===== src/rtl/multi_counter_sat_pkg.sv =====
// rtl/multi_counter_sat_pkg.sv - op codes and op-class lookups for multi_counter_sat
package multi_counter_sat_pkg;

  typedef enum logic [2:0] {
    OP_NOP    = 3'd0,
    OP_INIT   = 3'd1,
    OP_INCR   = 3'd2,
    OP_DECR   = 3'd3,
    OP_ADD    = 3'd4,
    OP_SUB    = 3'd5,
    OP_QRY    = 3'd6,
    OP_QRYCLR = 3'd7
  } op_t;

  // One bit per op code: bit n set means op n writes back / produces a response.
  localparam logic [7:0] OP_WR_MASK  = 8'b1011_1110;
  localparam logic [7:0] OP_RSP_MASK = 8'b1100_0000;

  function automatic logic op_writes(input op_t op);
    return OP_WR_MASK[op];
  endfunction

  function automatic logic op_responds(input op_t op);
    return OP_RSP_MASK[op];
  endfunction

  function automatic logic op_clears_flag(input op_t op);
    return (op == OP_INIT) || (op == OP_QRYCLR);
  endfunction

endpackage


===== src/rtl/multi_counter_sat_alu.sv =====
// rtl/multi_counter_sat_alu.sv - next-value datapath with carry/borrow detect and optional clamp
module multi_counter_sat_alu
  import multi_counter_sat_pkg::*;
#(
  parameter int W   = 32,
  parameter int SAT = 1
) (
  input  logic [W-1:0] i_value,
  input  logic [W-1:0] i_operand,
  input  op_t          i_op,
  output logic [W-1:0] o_result,
  output logic         o_ovf
);

  logic [W-1:0] w_rhs;
  logic [W:0]   w_sum;
  logic [W:0]   w_diff;

  assign w_rhs  = ((i_op == OP_INCR) || (i_op == OP_DECR)) ? W'(1) : i_operand;
  assign w_sum  = {1'b0, i_value} + {1'b0, w_rhs};
  assign w_diff = {1'b0, i_value} - {1'b0, w_rhs};

  always_comb begin
    o_result = i_value;
    o_ovf    = 1'b0;
    case (i_op)
      OP_INIT:   o_result = i_operand;
      OP_INCR, OP_ADD: begin
        o_ovf    = w_sum[W];
        o_result = ((SAT != 0) && w_sum[W]) ? {W{1'b1}} : w_sum[W-1:0];
      end
      OP_DECR, OP_SUB: begin
        o_ovf    = w_diff[W];
        o_result = ((SAT != 0) && w_diff[W]) ? {W{1'b0}} : w_diff[W-1:0];
      end
      OP_QRYCLR: o_result = {W{1'b0}};
      default:   o_result = i_value;
    endcase
  end

endmodule


===== src/rtl/multi_counter_sat.sv =====
// rtl/multi_counter_sat.sv - bank of N counters with 2-stage execute/write-back pipeline and clear sweep
module multi_counter_sat
  import multi_counter_sat_pkg::*;
#(
  parameter int W   = 32,
  parameter int N   = 32,
  parameter int SAT = 1
) (
  input  logic                 clk,
  input  logic                 rst_n,
  input  logic                 cmd_pass,
  input  op_t                  cmd_op,
  input  logic [$clog2(N)-1:0] cmd_id,
  input  logic [W-1:0]         cmd_dat,
  output logic                 busy_r,
  output logic                 rsp_pass_r,
  output logic [$clog2(N)-1:0] rsp_id_r,
  output logic [W-1:0]         rsp_dat_r,
  output logic                 rsp_ovf_r
);

  localparam int IW = $clog2(N);

  logic [W-1:0]  r_mem [N];
  logic          r_flg [N];
  logic [IW-1:0] r_sweep_idx;

  logic          r_s1_vld;
  op_t           r_s1_op;
  logic [IW-1:0] r_s1_id;
  logic [W-1:0]  r_s1_dat;

  logic          r_s2_vld;
  op_t           r_s2_op;
  logic [IW-1:0] r_s2_id;
  logic [W-1:0]  r_s2_val;
  logic          r_s2_flg;
  logic [W-1:0]  r_s2_pre_val;
  logic          r_s2_pre_flg;

  logic          w_fwd;
  logic [W-1:0]  w_cur_val;
  logic          w_cur_flg;
  logic [W-1:0]  w_alu_res;
  logic          w_alu_ovf;
  logic          w_new_flg;

  logic          w_we;
  logic [IW-1:0] w_waddr;
  logic [W-1:0]  w_wval;
  logic          w_wflg;

  // S2 holds the only write not yet in the array, so one bypass level suffices.
  assign w_fwd     = r_s2_vld && op_writes(r_s2_op) && (r_s2_id == r_s1_id);
  assign w_cur_val = w_fwd ? r_s2_val : r_mem[r_s1_id];
  assign w_cur_flg = w_fwd ? r_s2_flg : r_flg[r_s1_id];
  assign w_new_flg = op_clears_flag(r_s1_op) ? 1'b0 : (w_cur_flg | w_alu_ovf);

  multi_counter_sat_alu #(
    .W   (W),
    .SAT (SAT)
  ) u_alu (
    .i_value   (w_cur_val),
    .i_operand (r_s1_dat),
    .i_op      (r_s1_op),
    .o_result  (w_alu_res),
    .o_ovf     (w_alu_ovf)
  );

  // The pipeline is empty whenever the sweep runs, so the two writers never collide.
  always_comb begin
    w_we    = 1'b0;
    w_waddr = r_sweep_idx;
    w_wval  = '0;
    w_wflg  = 1'b0;
    if (rst_n) begin
      if (busy_r) begin
        w_we = 1'b1;
      end else if (r_s2_vld && op_writes(r_s2_op)) begin
        w_we    = 1'b1;
        w_waddr = r_s2_id;
        w_wval  = r_s2_val;
        w_wflg  = r_s2_flg;
      end
    end
  end

  always_ff @(posedge clk) begin
    if (w_we) begin
      r_mem[w_waddr] <= w_wval;
      r_flg[w_waddr] <= w_wflg;
    end
  end

  always_ff @(posedge clk) begin
    if (!rst_n) begin
      busy_r      <= 1'b1;
      r_sweep_idx <= '0;
      r_s1_vld    <= 1'b0;
      r_s2_vld    <= 1'b0;
      rsp_pass_r  <= 1'b0;
    end else begin
      if (busy_r) begin
        r_sweep_idx <= r_sweep_idx + IW'(1);
        if (r_sweep_idx == IW'(N - 1)) busy_r <= 1'b0;
      end

      r_s1_vld <= cmd_pass && !busy_r && (cmd_op != OP_NOP);
      r_s1_op  <= cmd_op;
      r_s1_id  <= cmd_id;
      r_s1_dat <= cmd_dat;

      r_s2_vld     <= r_s1_vld;
      r_s2_op      <= r_s1_op;
      r_s2_id      <= r_s1_id;
      r_s2_val     <= w_alu_res;
      r_s2_flg     <= w_new_flg;
      r_s2_pre_val <= w_cur_val;
      r_s2_pre_flg <= w_cur_flg;

      rsp_pass_r <= r_s2_vld && op_responds(r_s2_op);
      if (r_s2_vld && op_responds(r_s2_op)) begin
        rsp_id_r  <= r_s2_id;
        rsp_dat_r <= r_s2_pre_val;
        rsp_ovf_r <= r_s2_pre_flg;
      end
    end
  end

endmodule


===== config.mk =====
export PLATFORM = ihp-sg13g2
export DESIGN_NAME = multi_counter_sat
export DESIGN_NICKNAME = d
export VERILOG_FILES = /design/src/rtl/multi_counter_sat_pkg.sv /design/src/rtl/multi_counter_sat_alu.sv /design/src/rtl/multi_counter_sat.sv
export SDC_FILE = /design/constraint.sdc
export NUM_CORES = 1
export LEC_CHECK = 0
export BUFFER_PORTS_ARGS = -buffer_cell sg13g2_buf_2
export CAP_MARGIN = 20
export CORE_AREA = 22 22 637 640
export DETAILED_ROUTE_END_ITERATION = 6
export DIE_AREA = 0 0 659 662
export SYNTH_ARGS = -nofsm -noshare
export SYNTH_HDL_FRONTEND = slang
export SYNTH_SLANG_ARGS = --single-unit

===== constraint.sdc =====
create_clock -name clk -period 4.49 [get_ports clk]
set_input_delay 0.2245 -clock clk [delete_from_list [all_inputs] [get_ports clk]]
set_output_delay 0.2245 -clock clk [all_outputs]
set_load 0.03 [all_outputs]

==> insert_results.sql, run 1 <==
INSERT INTO impl_metrics (metric_group, metric, value, unit) VALUES
('finish', 'share_of_post_route_cells_with_drive_strength_above_1', '0.0568', ''),
('setup_path', 'worstPathMaxFanout', '8', ''),
('detailed_routing', 'drtPass1Iterations', '5', ''),
('detailed_routing', 'routed-via-count', '48000', ''),
('min_path', 'hold_path_startpoint', 'cmd_id[4]', ''),
('setup_path', 'worstSetupEndpointType', 'flop', ''),
('finish', 'synthToLayoutAreaGrowth', '17.1', '%'),
('yosys', 'syn-cell-area', '0.113', 'sq mm'),
('yosys', 'synth.avg_cell_area', '18.8', 'sq um'),
('clocking', 'tritoncts', 'done', ''),
('clocking', 'cts_buffers', '202', ''),
('clocking', 'h-tree-depth', '5', ''),
('global_route', 'grt_start_max_net_pins', '17', ''),
('detailed_routing', 'detail_route.vias_per_cell', '6.25', ''),
('min_path', 'hp-class', 'input pin to flop', ''),
('sta', 'timing_max_transition_violations_final', '0', ''),
('floorplanning', 'placementRows', '163', ''),
('sta', 'max_slew_margin', '0.693', ''),
('yosys', 'post_synthesis_sequential_area_ratio', '0.531', ''),
('setup_path', 'setup.worst_path.start_class', 'flop', ''),
('clocking', 'cts.clk_slew.worst_paths', '30', 'ps'),
('sta', 'min_period', '4290', 'ps'),
('sta', 'totalNegativeSetupSlack', '0', 'ps'),
('floorplanning', 'die_y', '662', 'um'),
('yosys', 'syn-instance-count', '5999', ''),
('yosys', 'synth.yosys.warnings', '1', ''),
('global_route', 'wire_length_of_the_first_global_routing_pass', '369000', 'um'),
('detailed_routing', 'drt_drc_violations_left', '0', ''),
('floorplanning', 'dieWidth', '659', 'um'),
('detailed_routing', 'mean_routed_wirelength_per_cell', '32.6', 'um'),
('global_route', 'gr_overflow_total', '0', ''),
('setup_path', 'critical_path_required', '4790', 'ps'),
('floorplanning', 'die_area', '0.436', 'sq mm'),
('floorplanning', 'initial_utilization', '0.298', ''),
('pwr', 'power_per_cell_area', '205', 'mW/mm^2'),
('sta', 'timing.final.hold_violations', '0', ''),
('place', 'place_hpwl', '195000', 'um'),
('flow_run', 'max_cap_violations', '0', ''),
('floorplanning', 'number_of_top_level_design_ports', '83', ''),
('global_route', 'globalRouteTotalUtil', '0.0718', ''),
('sta', 'number_of_max_fanout_violations_in_the_final_report', '1', ''),
('detailed_routing', 'top_layer', 'Metal5', ''),
('floorplanning', 'core-area', '0.379', 'sq mm'),
('finish', 'final_common_cell', 'nand2_1', ''),
('clocking', 'cts_sink_count', '1224', ''),
('setup_path', 'critical_path_class', 'flop to flop', ''),
('finish', 'design.final.nets', '7711', ''),
('sta', 'rsz0062_at_grt', 'yes', ''),
('sta', 'max_freq', '233', 'MHz'),
('outcome', 'status', 'finished with violations', ''),
('detailed_routing', 'metal4_length', '9520', 'um'),
('setup_path', 'worst_ep_arrival_time', '4580', 'ps'),
('yosys', 'synthFlopType', 'dfrbpq_1', ''),
('clocking', 'clk-insertion-delay-late', '440', 'ps'),
('sta', 'timing_worst_slew_pin_value', '769', 'ps'),
('detailed_routing', 'route.layer.metal2.wl', '124000', 'um'),
('yosys', 'synth.distinct_cells', '40', ''),
('sta', 'fin_worst_skew', '25.6', 'ps'),
('floorplanning', 'tap_cells', '0', ''),
('sta', 'final.period_utilization', '0.954', ''),
('outcome', 'violations', 'max-fanout violations', ''),
('yosys', 'synth-seq-cells', '1224', ''),
('finish', 'leading_cell_types_in_the_layout_fill_and_taps_excluded', 'nand2_1 (1282), o21ai_1 (1243), dfrbpq_1 (1224), tiehi (1224), buf_1 (737)', ''),
('pwr', 'vdd_ir_drop_max', '9990', 'uV'),
('clocking', 'max_buffers_root_to_sink', '4', ''),
('place', 'final_gp_congestion', '0.493', ''),
('detailed_routing', 'wl_metal3', '116000', 'um'),
('sta', 'timing.final.setup_violations', '0', ''),
('place', 'buffers_on_ports', '82', ''),
('detailed_routing', 'final_antenna_net_count', '0', ''),
('detailed_routing', 'first_iter_violations', '2748', ''),
('detailed_routing', 'wl', '250000', 'um'),
('global_route', 'initial_antenna_violation_count', '0', ''),
('global_route', 'vias_in_the_first_global_route', '48100', ''),
('pwr', 'fin_total_pwr', '27.0', 'mW'),
('clocking', 'clk_root_buffer_cell', 'buf_16', ''),
('pwr', 'leakage_power_summed_over_all_cells', '16200', 'nW');
[state kept, by name, summed over array words and instances (netlist names), 5 cells and up, named ones only]
name          cells
r_s2_pre_val     32
r_s1_id           5
r_s2_id           5
r_sweep_idx       5
r_s2_val         32
r_mem          1024
r_flg            32
r_s1_dat         32
rsp_dat_r        32
rsp_id_r          5
[where the power goes]
part           internal [mW]  switching [mW]  total [mW]
clock network           6.77            3.43        10.2
logic                  0.907           0.941        1.85
registers               14.9          0.0841        15.0
[cells by family after synthesis]
group / count (synthesis) / synth area share
xor+xnor: 94 / 0.0121
flops: 1224 / 0.531
buf+inv: 798 / 0.0680
mux: 524 / 0.132
simple gates: 1852 / 0.130
other cells: 1 / 0.0000643
compound gates: 1506 / 0.126
[area by class of cell]
class | count | area [sq um]
tie cells | 1224 | 8880
diodes | 2 | 10.9
inverters | 70 | 383
clock buffers | 209 | 9480
flip-flops and latches | 1224 | 60000
repair buffers | 970 | 8210
multi-input cells | 3976 | 45200
fillers | 23600 | 247000
[repair_timing]
item / in CTS / in global routing
gates resized for setup: 0 / 11
setup endpoints to repair: 0 / 23
hold buffers: 40 / 0
hold endpoints to repair: 40 / 0
setup buffers: 0 / 4
[synth_stat cells (2+ instances only)]
master       n  area (sq um)
a21o_1      31           394
a21o_2       2          29.0
a21oi_1    105           953
a21oi_2      6          87.1
a221oi_1    56           813
a22oi_1     63           683
and2_1      51           463
and3_1      15           191
and4_1      11           160
buf_1      551          4000
buf_16      17           771
buf_2       52           472
buf_4       55           798
buf_8       53          1250
dfrbpq_1  1224         60000
inv_1       69           376
mux2_1     253          4590
mux4_1     271         10300
nand2_1   1282          9300
nand2_2      3          32.7
nand2b_1    30           272
nand2b_2     2          29.0
nand3_1     71           644
nand3b_1    12           152
nand4_1     22           240
nor2_1     154          1120
nor2_2       6          65.3
nor2b_1     25           227
nor3_1      57           517
nor3_2       4          65.3
nor4_1      24           261
nor4_2       7           152
o21ai_1   1243         11300
or2_1       54           490
or3_1       10           127
or4_1       12           174
xnor2_1     69          1000
xor2_1      25           363
[stage by stage]
stage / instance area, sq um / util / instances / hold slack (ps) / worst slack [ps]
global placement: 122000 / 0.322 / 7420 / 270 / 194
finish: 132000 / 0.349 / 7675 / 161 / 204
floorplan: 122000 / - / 7222 / 249 / 1260
detailed placement: 122000 / 0.322 / 7420 / 265 / 145
global route: 132000 / 0.349 / 7673 / 46.5 / -10.4
CTS: 132000 / 0.349 / 7669 / 45.4 / 53.6
[per-layer routing]
metal   GRT usage  up-vias
Metal1          -    24100
Metal2      0.167    22500
Metal4    0.00140       34
Metal3      0.123     1288
Metal5          0        -
[final timing paths]
check | end | slack, ps | cells past startpoint
worst max-delay path | r_s2_val[17] | 200 | 23
worst min-delay path | r_s1_id[4] | 160 | 2
worst max register to register | r_s2_val[17] | 200 | 23
worst min register to register | r_s2_vld | 280 | 1
[critical path: stages (launching register included)]
cell and delay, ps:
dfrbpq_1 280, buf_8 150, buf_2 170, buf_1 220
mux4_1 160, mux4_1 280, and2_1 150, a21oi_1 90
o21ai_1 440, buf_1 180, nor2_1 70, or3_1 230
nand3b_1 220, nand4_1 100, a22oi_1 110, or4_1 220
a221oi_1 180, buf_2 130, a21o_2 120, nand2_2 100
buf_4 150, o21ai_1 180, a221oi_1 100, a21oi_1 100
(Power assumes the default switching activity.)
==> run 2, diff against run 1 <==
==> constraint.sdc (replaced) <==
create_clock -name clk -period 3.8 [get_ports clk]
set_input_delay 0.19 -clock clk [delete_from_list [all_inputs] [get_ports clk]]
set_output_delay 0.19 -clock clk [all_outputs]
set_load 0.03 [all_outputs]
==> insert_results.sql, run 2 (synthesis results as in run 1) <==
INSERT INTO impl_metrics (metric_group, metric, value, unit) VALUES
('detailed_routing', 'first_iter_violations', '2927', ''),
('sta', 'final.period_utilization', '1.02', ''),
('clocking', 'clk-insertion-delay-late', '450', 'ps'),
('sta', 'rsz0062_at_grt', 'yes', ''),
('detailed_routing', 'routed-via-count', '49200', ''),
('detailed_routing', 'final_antenna_net_count', '0', ''),
('outcome', 'violations', 'max-fanout violations, negative setup slack', ''),
('pwr', 'fin_total_pwr', '32.2', 'mW'),
('floorplanning', 'placementRows', '163', ''),
('setup_path', 'worst_ep_arrival_time', '4180', 'ps'),
('setup_path', 'critPathMaxStageDelay', '280', 'ps'),
('flow_run', 'max_cap_violations', '0', ''),
('finish', 'fill_cells', '23400', ''),
('pwr', 'vdd_ir_drop_max', '16300', 'uV'),
('sta', 'max_slew_margin', '0.660', ''),
('global_route', 'globalRouteTotalUtil', '0.0736', ''),
('clocking', 'cts_sink_count', '1224', ''),
('global_route', 'wire_length_of_the_first_global_routing_pass', '377000', 'um'),
('setup_path', 'critPathBufInv', '9', ''),
('floorplanning', 'core-area', '0.379', 'sq mm'),
('finish', 'final_cell_area', '0.135', 'sq mm'),
('sta', 'finalWorstSetupSlack', '-83.3', 'ps'),
('finish', 'final_common_cell', 'nand2_1', ''),
('setup_path', 'critical_path_required', '4100', 'ps'),
('min_path', 'hp-class', 'input pin to flop', ''),
('clocking', 'tritoncts', 'done', ''),
('detailed_routing', 'detail_route.vias_per_cell', '6.22', ''),
('clocking', 'max_buffers_root_to_sink', '4', ''),
('finish', 'antenna_cells_inserted', '0', ''),
('finish', 'largest_register', 'r_mem', ''),
('floorplanning', 'dieWidth', '659', 'um'),
('place', 'buffers_on_ports', '82', ''),
('clocking', 'cts_buffers', '202', ''),
('clocking', 'clk_root_buffer_cell', 'buf_16', ''),
('sta', 'fin_worst_skew', '30.5', 'ps'),
('finish', 'design.final.nets', '7951', ''),
('detailed_routing', 'mean_routed_wirelength_per_cell', '32.5', 'um'),
('sta', 'min_period', '3880', 'ps'),
('floorplanning', 'number_of_top_level_design_ports', '83', ''),
('sta', 'timing_max_transition_violations_final', '0', ''),
('global_route', 'initial_antenna_violation_count', '0', ''),
('sta', 'totalNegativeSetupSlack', '-83.3', 'ps'),
('sta', 'timing.final.hold_violations', '0', ''),
('setup_path', 'critical_path_class', 'flop to flop', ''),
('global_route', 'grt_start_max_net_pins', '17', ''),
('global_route', 'vias_in_the_first_global_route', '48900', ''),
('finish', 'largest_reg_flops', '1024', ''),
('detailed_routing', 'drtPass1Iterations', '5', ''),
('clocking', 'h-tree-depth', '5', ''),
('setup_path', 'worst_path_dominant_cell_family', 'compound AO/OA/AOI/OAI gates', ''),
('place', 'dpl-instance-area', '0.124', 'sq mm'),
('setup_path', 'critical_path.slowest_cell', 'a221oi_1', ''),
('pwr', 'leakage_power_summed_over_all_cells', '16000', 'nW'),
('sta', 'max_freq', '258', 'MHz'),
('finish', 'layout.cells.non_filler', '7913', ''),
('finish', 'synthToLayoutAreaGrowth', '19.9', '%'),
('finish', 'share_of_post_route_cells_with_drive_strength_above_1', '0.0761', ''),
('sta', 'timing.final.setup_violations', '1', ''),
('pwr', 'power_per_cell_area', '238', 'mW/mm^2'),
('clocking', 'cts.clk_slew.worst_paths', '30', 'ps'),
('floorplanning', 'die_area', '0.436', 'sq mm'),
('outcome', 'status', 'finished with violations', ''),
('place', 'final_gp_congestion', '0.491', ''),
('setup_path', 'worstPathMaxFanout', '8', ''),
('floorplanning', 'initial_utilization', '0.298', ''),
('global_route', 'gr_overflow_total', '0', ''),
('floorplanning', 'die_y', '662', 'um'),
('setup_path', 'setup.worst_path.start_class', 'flop', ''),
('floorplanning', 'tap_cells', '0', ''),
('detailed_routing', 'drt_drc_violations_left', '0', ''),
('setup_path', 'worstSetupEndpointType', 'flop', ''),
('sta', 'number_of_max_fanout_violations_in_the_final_report', '1', ''),
('finish', 'leading_cell_types_in_the_layout_fill_and_taps_excluded', 'nand2_1 (1281), o21ai_1 (1243), tiehi (1224)', ''),
('sta', 'timing_worst_slew_pin_value', '853', 'ps'),
('setup_path', 'critical-path-top-cell-by-count', 'a221oi_1', ''),
('place', 'dpl.cell_count', '7620', ''),
('detailed_routing', 'wl', '257000', 'um'),
('place', 'place_hpwl', '200000', 'um'),
('min_path', 'hold_path_startpoint', 'rst_n', '');
[run 2: final cells by class]
class	instances	area, sq um	share of cell area
clock buffer	209	9480	0.0700
inverter	70	383	0.00283
multi-input combinational	3976	45400	0.336
sequential	1224	60000	0.443
tie	1224	8880	0.0656
timing repair buffer	1210	11200	0.0827
[run 2: layer usage]
layer,track usage,vias to the layer above,routed length (um)
Metal1,-,24600,-
Metal3,0.124,1388,118000
Metal5,0,-,259
Metal2,0.173,23200,129000
Metal4,0.00196,42,10100
[run 2: power breakdown]
| group | switching (mW) | internal, mW |
|---|---|---|
| Sequential | 0.0928 | 17.6 |
| Combinational | 1.19 | 1.21 |
| Clock | 4.07 | 8.00 |
| Total | 5.35 | 26.8 |
[run 2: per-stage QoR]
step                      setup slack [ps]  utilization  hold WS, ps
after CTS                            -1.33        0.355         2.93
after detailed placement              -269        0.328          268
after floorplan                        571            -          249
after global routing                  -195        0.357         34.1
after global placement                -225        0.328          270
final                                -83.3        0.357         67.5
[run 2: worst paths after layout]
kind	cells after the start	slack, ps	endpoint
worst max-delay path	25	-80	r_s2_val[18]
worst min-delay path	3	70	r_sweep_idx[0]
worst max register to register	25	-80	r_s2_val[18]
worst min register to register	1	270	r_s2_vld
[run 2: worst min-delay path: stages]
cell and delay [ps]:
buf_2 60, inv_1 140, a21oi_1 60
[run 2: repair_timing]
action                                  in CTS  in global routing
setup buffers                               17                 29
hold buffers                                40                  0
endpoints found under the setup margin      33                 33
cloned                                       0                  0
hold endpoints to repair                    42                  0
pin swaps                                   25                 70
gates resized for setup                     39                 76
==> run 3, diff against run 2 <==
--- a/config.mk
+++ b/config.mk
@@ -5,11 +5,13 @@
 export SDC_FILE = /design/constraint.sdc
 export NUM_CORES = 1
 export LEC_CHECK = 0
+export ABC_AREA = 1
 export BUFFER_PORTS_ARGS = -buffer_cell sg13g2_buf_2
 export CAP_MARGIN = 20
-export CORE_AREA = 22 22 637 640
+export CORE_AREA = 18 18 635 638
 export DETAILED_ROUTE_END_ITERATION = 6
-export DIE_AREA = 0 0 659 662
+export DIE_AREA = 0 0 653 656
+export PLACE_DENSITY = 0.53
 export SYNTH_ARGS = -nofsm -noshare
 export SYNTH_HDL_FRONTEND = slang
 export SYNTH_SLANG_ARGS = --single-unit
==> insert_results.sql, run 3 <==
INSERT INTO impl_metrics (metric_group, metric, value, unit) VALUES
('outcome', 'status', 'finished with violations', ''),
('outcome', 'violations', 'max-fanout violations, negative setup slack', ''),
('global_route', 'globalRoutemetal4Util', '0.00173', ''),
('clocking', 'clk-insertion-delay-late', '490', 'ps'),
('setup_path', 'worstSetupEndpointType', 'flop', ''),
('yosys', 'synth.yosys.warnings', '1', ''),
('sta', 'rsz0062_at_grt', 'yes', ''),
('place', 'buffers_on_ports', '82', ''),
('finish', 'largest_reg_flops', '1024', ''),
('detailed_routing', 'first_iter_violations', '2762', ''),
('floorplanning', 'dieWidth', '653', 'um'),
('detailed_routing', 'final_antenna_net_count', '0', ''),
('sta', 'min_period', '4100', 'ps'),
('detailed_routing', 'drtPass1Iterations', '5', ''),
('global_route', 'gr_overflow_total', '0', ''),
('floorplanning', 'number_of_top_level_design_ports', '83', ''),
('min_path', 'hp-class', 'flop to flop', ''),
('detailed_routing', 'wl', '282000', 'um'),
('sta', 'final.period_utilization', '1.08', ''),
('finish', 'final_common_cell', 'nand2_1', ''),
('global_route', 'grt_start_max_net_pins', '17', ''),
('detailed_routing', 'mean_routed_wirelength_per_cell', '29.6', 'um'),
('yosys', 'synth.largest_area_cell', 'dfrbpq_1', ''),
('place', 'final_gp_congestion', '0.499', ''),
('global_route', 'wire_length_of_the_first_global_routing_pass', '412000', 'um'),
('yosys', 'synth.top_cells.by_area', 'dfrbpq_1 (53%), o21ai_1 (11%), nand2_1 (11%), a21oi_1 (4.1%), buf_1 (3.0%)', ''),
('yosys', 'synth.avg_cell_area', '15.8', 'sq um'),
('global_route', 'globalRouteTotalUtil', '0.0823', ''),
('floorplanning', 'placementRows', '163', ''),
('setup_path', 'setup.worst_path.start_class', 'flop', ''),
('yosys', 'post_synthesis_sequential_area_ratio', '0.528', ''),
('global_route', 'vias_in_the_first_global_route', '55000', ''),
('clocking', 'cts_sink_count', '1224', ''),
('detailed_routing', 'metal4_length', '9020', 'um'),
('finish', 'sequential_cell_area', '0.0600', 'sq mm'),
('yosys', 'synth-seq-cells', '1224', ''),
('floorplanning', 'die_area', '0.428', 'sq mm'),
('clocking', 'max_buffers_root_to_sink', '4', ''),
('pwr', 'leakage_power_summed_over_all_cells', '15800', 'nW'),
('place', 'place_hpwl', '216000', 'um'),
('detailed_routing', 'routed-via-count', '54800', ''),
('flow_run', 'max_cap_violations', '0', ''),
('sta', 'number_of_max_fanout_violations_in_the_final_report', '2', ''),
('clocking', 'h-tree-depth', '5', ''),
('clocking', 'cts_buffers', '202', ''),
('pwr', 'power_per_cell_area', '241', 'mW/mm^2'),
('detailed_routing', 'detail_route.vias_per_cell', '5.75', ''),
('finish', 'leading_cell_types_in_the_layout_fill_and_taps_excluded', 'nand2_1 (1662), o21ai_1 (1359), tiehi (1224)', ''),
('sta', 'max_slew_margin', '0.729', ''),
('setup_path', 'critical_path.slowest_cell', 'dfrbpq_2', ''),
('yosys', 'post_synth_most_frequent_cells', 'nand2_1 (1697), o21ai_1 (1359), dfrbpq_1 (1224)', ''),
('setup_path', 'worst_ep_arrival_time', '4450', 'ps'),
('sta', 'timing.final.hold_violations', '0', ''),
('clocking', 'tritoncts', 'done', ''),
('global_route', 'globalRoute.busiestLayer', 'Metal2', ''),
('detailed_routing', 'drt_drc_violations_left', '0', ''),
('floorplanning', 'core-area', '0.380', 'sq mm'),
('finish', 'design.final.nets', '9552', ''),
('sta', 'fin_worst_hold_slack', '269', 'ps'),
('setup_path', 'worstPathMaxFanout', '8', ''),
('sta', 'fin_worst_skew', '73.2', 'ps'),
('yosys', 'synth.distinct_cells', '37', ''),
('place', 'dpl_worst_slack', '-341', 'ps'),
('detailed_routing', 'wl_metal3', '133000', 'um'),
('global_route', 'initial_antenna_violation_count', '4', ''),
('floorplanning', 'initial_utilization', '0.299', ''),
('setup_path', 'critPathMaxStageDelay', '210', 'ps'),
('yosys', 'synthFlopType', 'dfrbpq_1', ''),
('setup_path', 'critical_path_required', '4150', 'ps'),
('global_route', 'metal3_track_utilization_from_global_routing', '0.144', ''),
('clocking', 'cts.clk_slew.worst_paths', '30', 'ps'),
('sta', 'timing_worst_slew_pin_value', '681', 'ps'),
('finish', 'largest_register', 'r_mem', ''),
('yosys', 'syn-cell-area', '0.114', 'sq mm'),
('finish', 'fill_cells', '24300', ''),
('global_route', 'grt.metal2_usage', '0.187', ''),
('setup_path', 'critical-path-top-cell-by-count', 'nand2_2', ''),
('sta', 'finalWorstSetupSlack', '-297', 'ps'),
('pwr', 'vdd_ir_drop_max', '15500', 'uV'),
('floorplanning', 'tap_cells', '0', ''),
('yosys', 'syn-instance-count', '7201', ''),
('yosys', 'synthMostInstantiatedCell', 'nand2_1', ''),
('sta', 'max_freq', '244', 'MHz'),
('finish', 'multiInputGateArea', '0.0428', 'sq mm'),
('clocking', 'clk_root_buffer_cell', 'buf_16', ''),
('floorplanning', 'die_y', '656', 'um'),
('finish', 'share_of_post_route_cells_with_drive_strength_above_1', '0.0831', ''),
('setup_path', 'critical_path_class', 'flop to flop', ''),
('detailed_routing', 'route.layer.metal2.wl', '140000', 'um'),
('finish', 'synthToLayoutAreaGrowth', '21.9', '%'),
('sta', 'timing.final.setup_violations', '33', ''),
('sta', 'timing_max_transition_violations_final', '0', ''),
('yosys', 'synth_largest_type_area_fraction', '0.528', '');
[run 3: power breakdown]
part / internal (mW) / switching [mW]
Sequential: 17.7 / 0.0865
Clock: 8.01 / 4.14
Combinational: 1.34 / 2.03
Total: 27.1 / 6.26
[run 3: path summary, 6_finish.rpt]
kind              endpoint  cells after the start  slack, ps     start
setup / recovery  r_s2_flg                     53       -300      flop
setup reg to reg  r_s2_flg                     53       -300      flop
hold reg to reg   r_s2_vld                      2        270  r_s1_vld
hold / removal    r_s2_vld                      2        270  r_s1_vld
[run 3: metal layers]
layer / share of wire / up-vias
Metal2: 0.50 / 25400
Metal1: - / 28200
Metal3: 0.47 / 1176
Metal5: 0.00042 / -
Metal4: 0.032 / 11
[run 3: logic make-up after synthesis]
family,count (synthesis),synth area share
and+or+nand+nor,2585,0.179
AOI/OAI and AO/OA,2105,0.174
xor gates and xnor gates,29,0.00371
muxes,112,0.0180
buffers and inverters,1145,0.0971
other,1,0.0000639
DFF,1224,0.528
[run 3: worst max-delay path: cells and delay by family (launching register included)]
family / cells / cell delay [ps]
AOI/OAI and AO/OA: 5 / 500
and+or+nand+nor: 36 / 2230
DFF: 1 / 210
buffers and inverters: 12 / 1050
[run 3: what timing repair did]
| item | in CTS | in global routing |
|---|---|---|
| hold buffers | 45 | 20 |
| pin swaps | 39 | 41 |
| hold endpoints to repair | 47 | 22 |
| resized for setup | 89 | 73 |
| setup buffers | 129 | 27 |
| endpoints found under the setup margin | 33 | 43 |
[run 3: stage by stage]
step	utilization	TNS, ps	instances	cell area (sq um)	power, mW
finish	0.364	-7050	9519	138000	33.3
global route	0.364	-17940	9514	138000	34.3
CTS	0.362	-2910	9488	138000	33.3
detailed placement	0.332	-9140	9107	126000	21.0
global placement	0.332	-9580	9106	126000	21.0
floorplan	-	0	8424	122000	20.0
[run 3: final cells by class]
cell class | count | area share
clock buffer | 209 | 0.0685
sequential | 1224 | 0.433
multi-input combinational | 4831 | 0.309
timing repair buffer | 1593 | 0.107
antenna | 5 | 0.000197
inverter | 433 | 0.0176
tie | 1224 | 0.0642
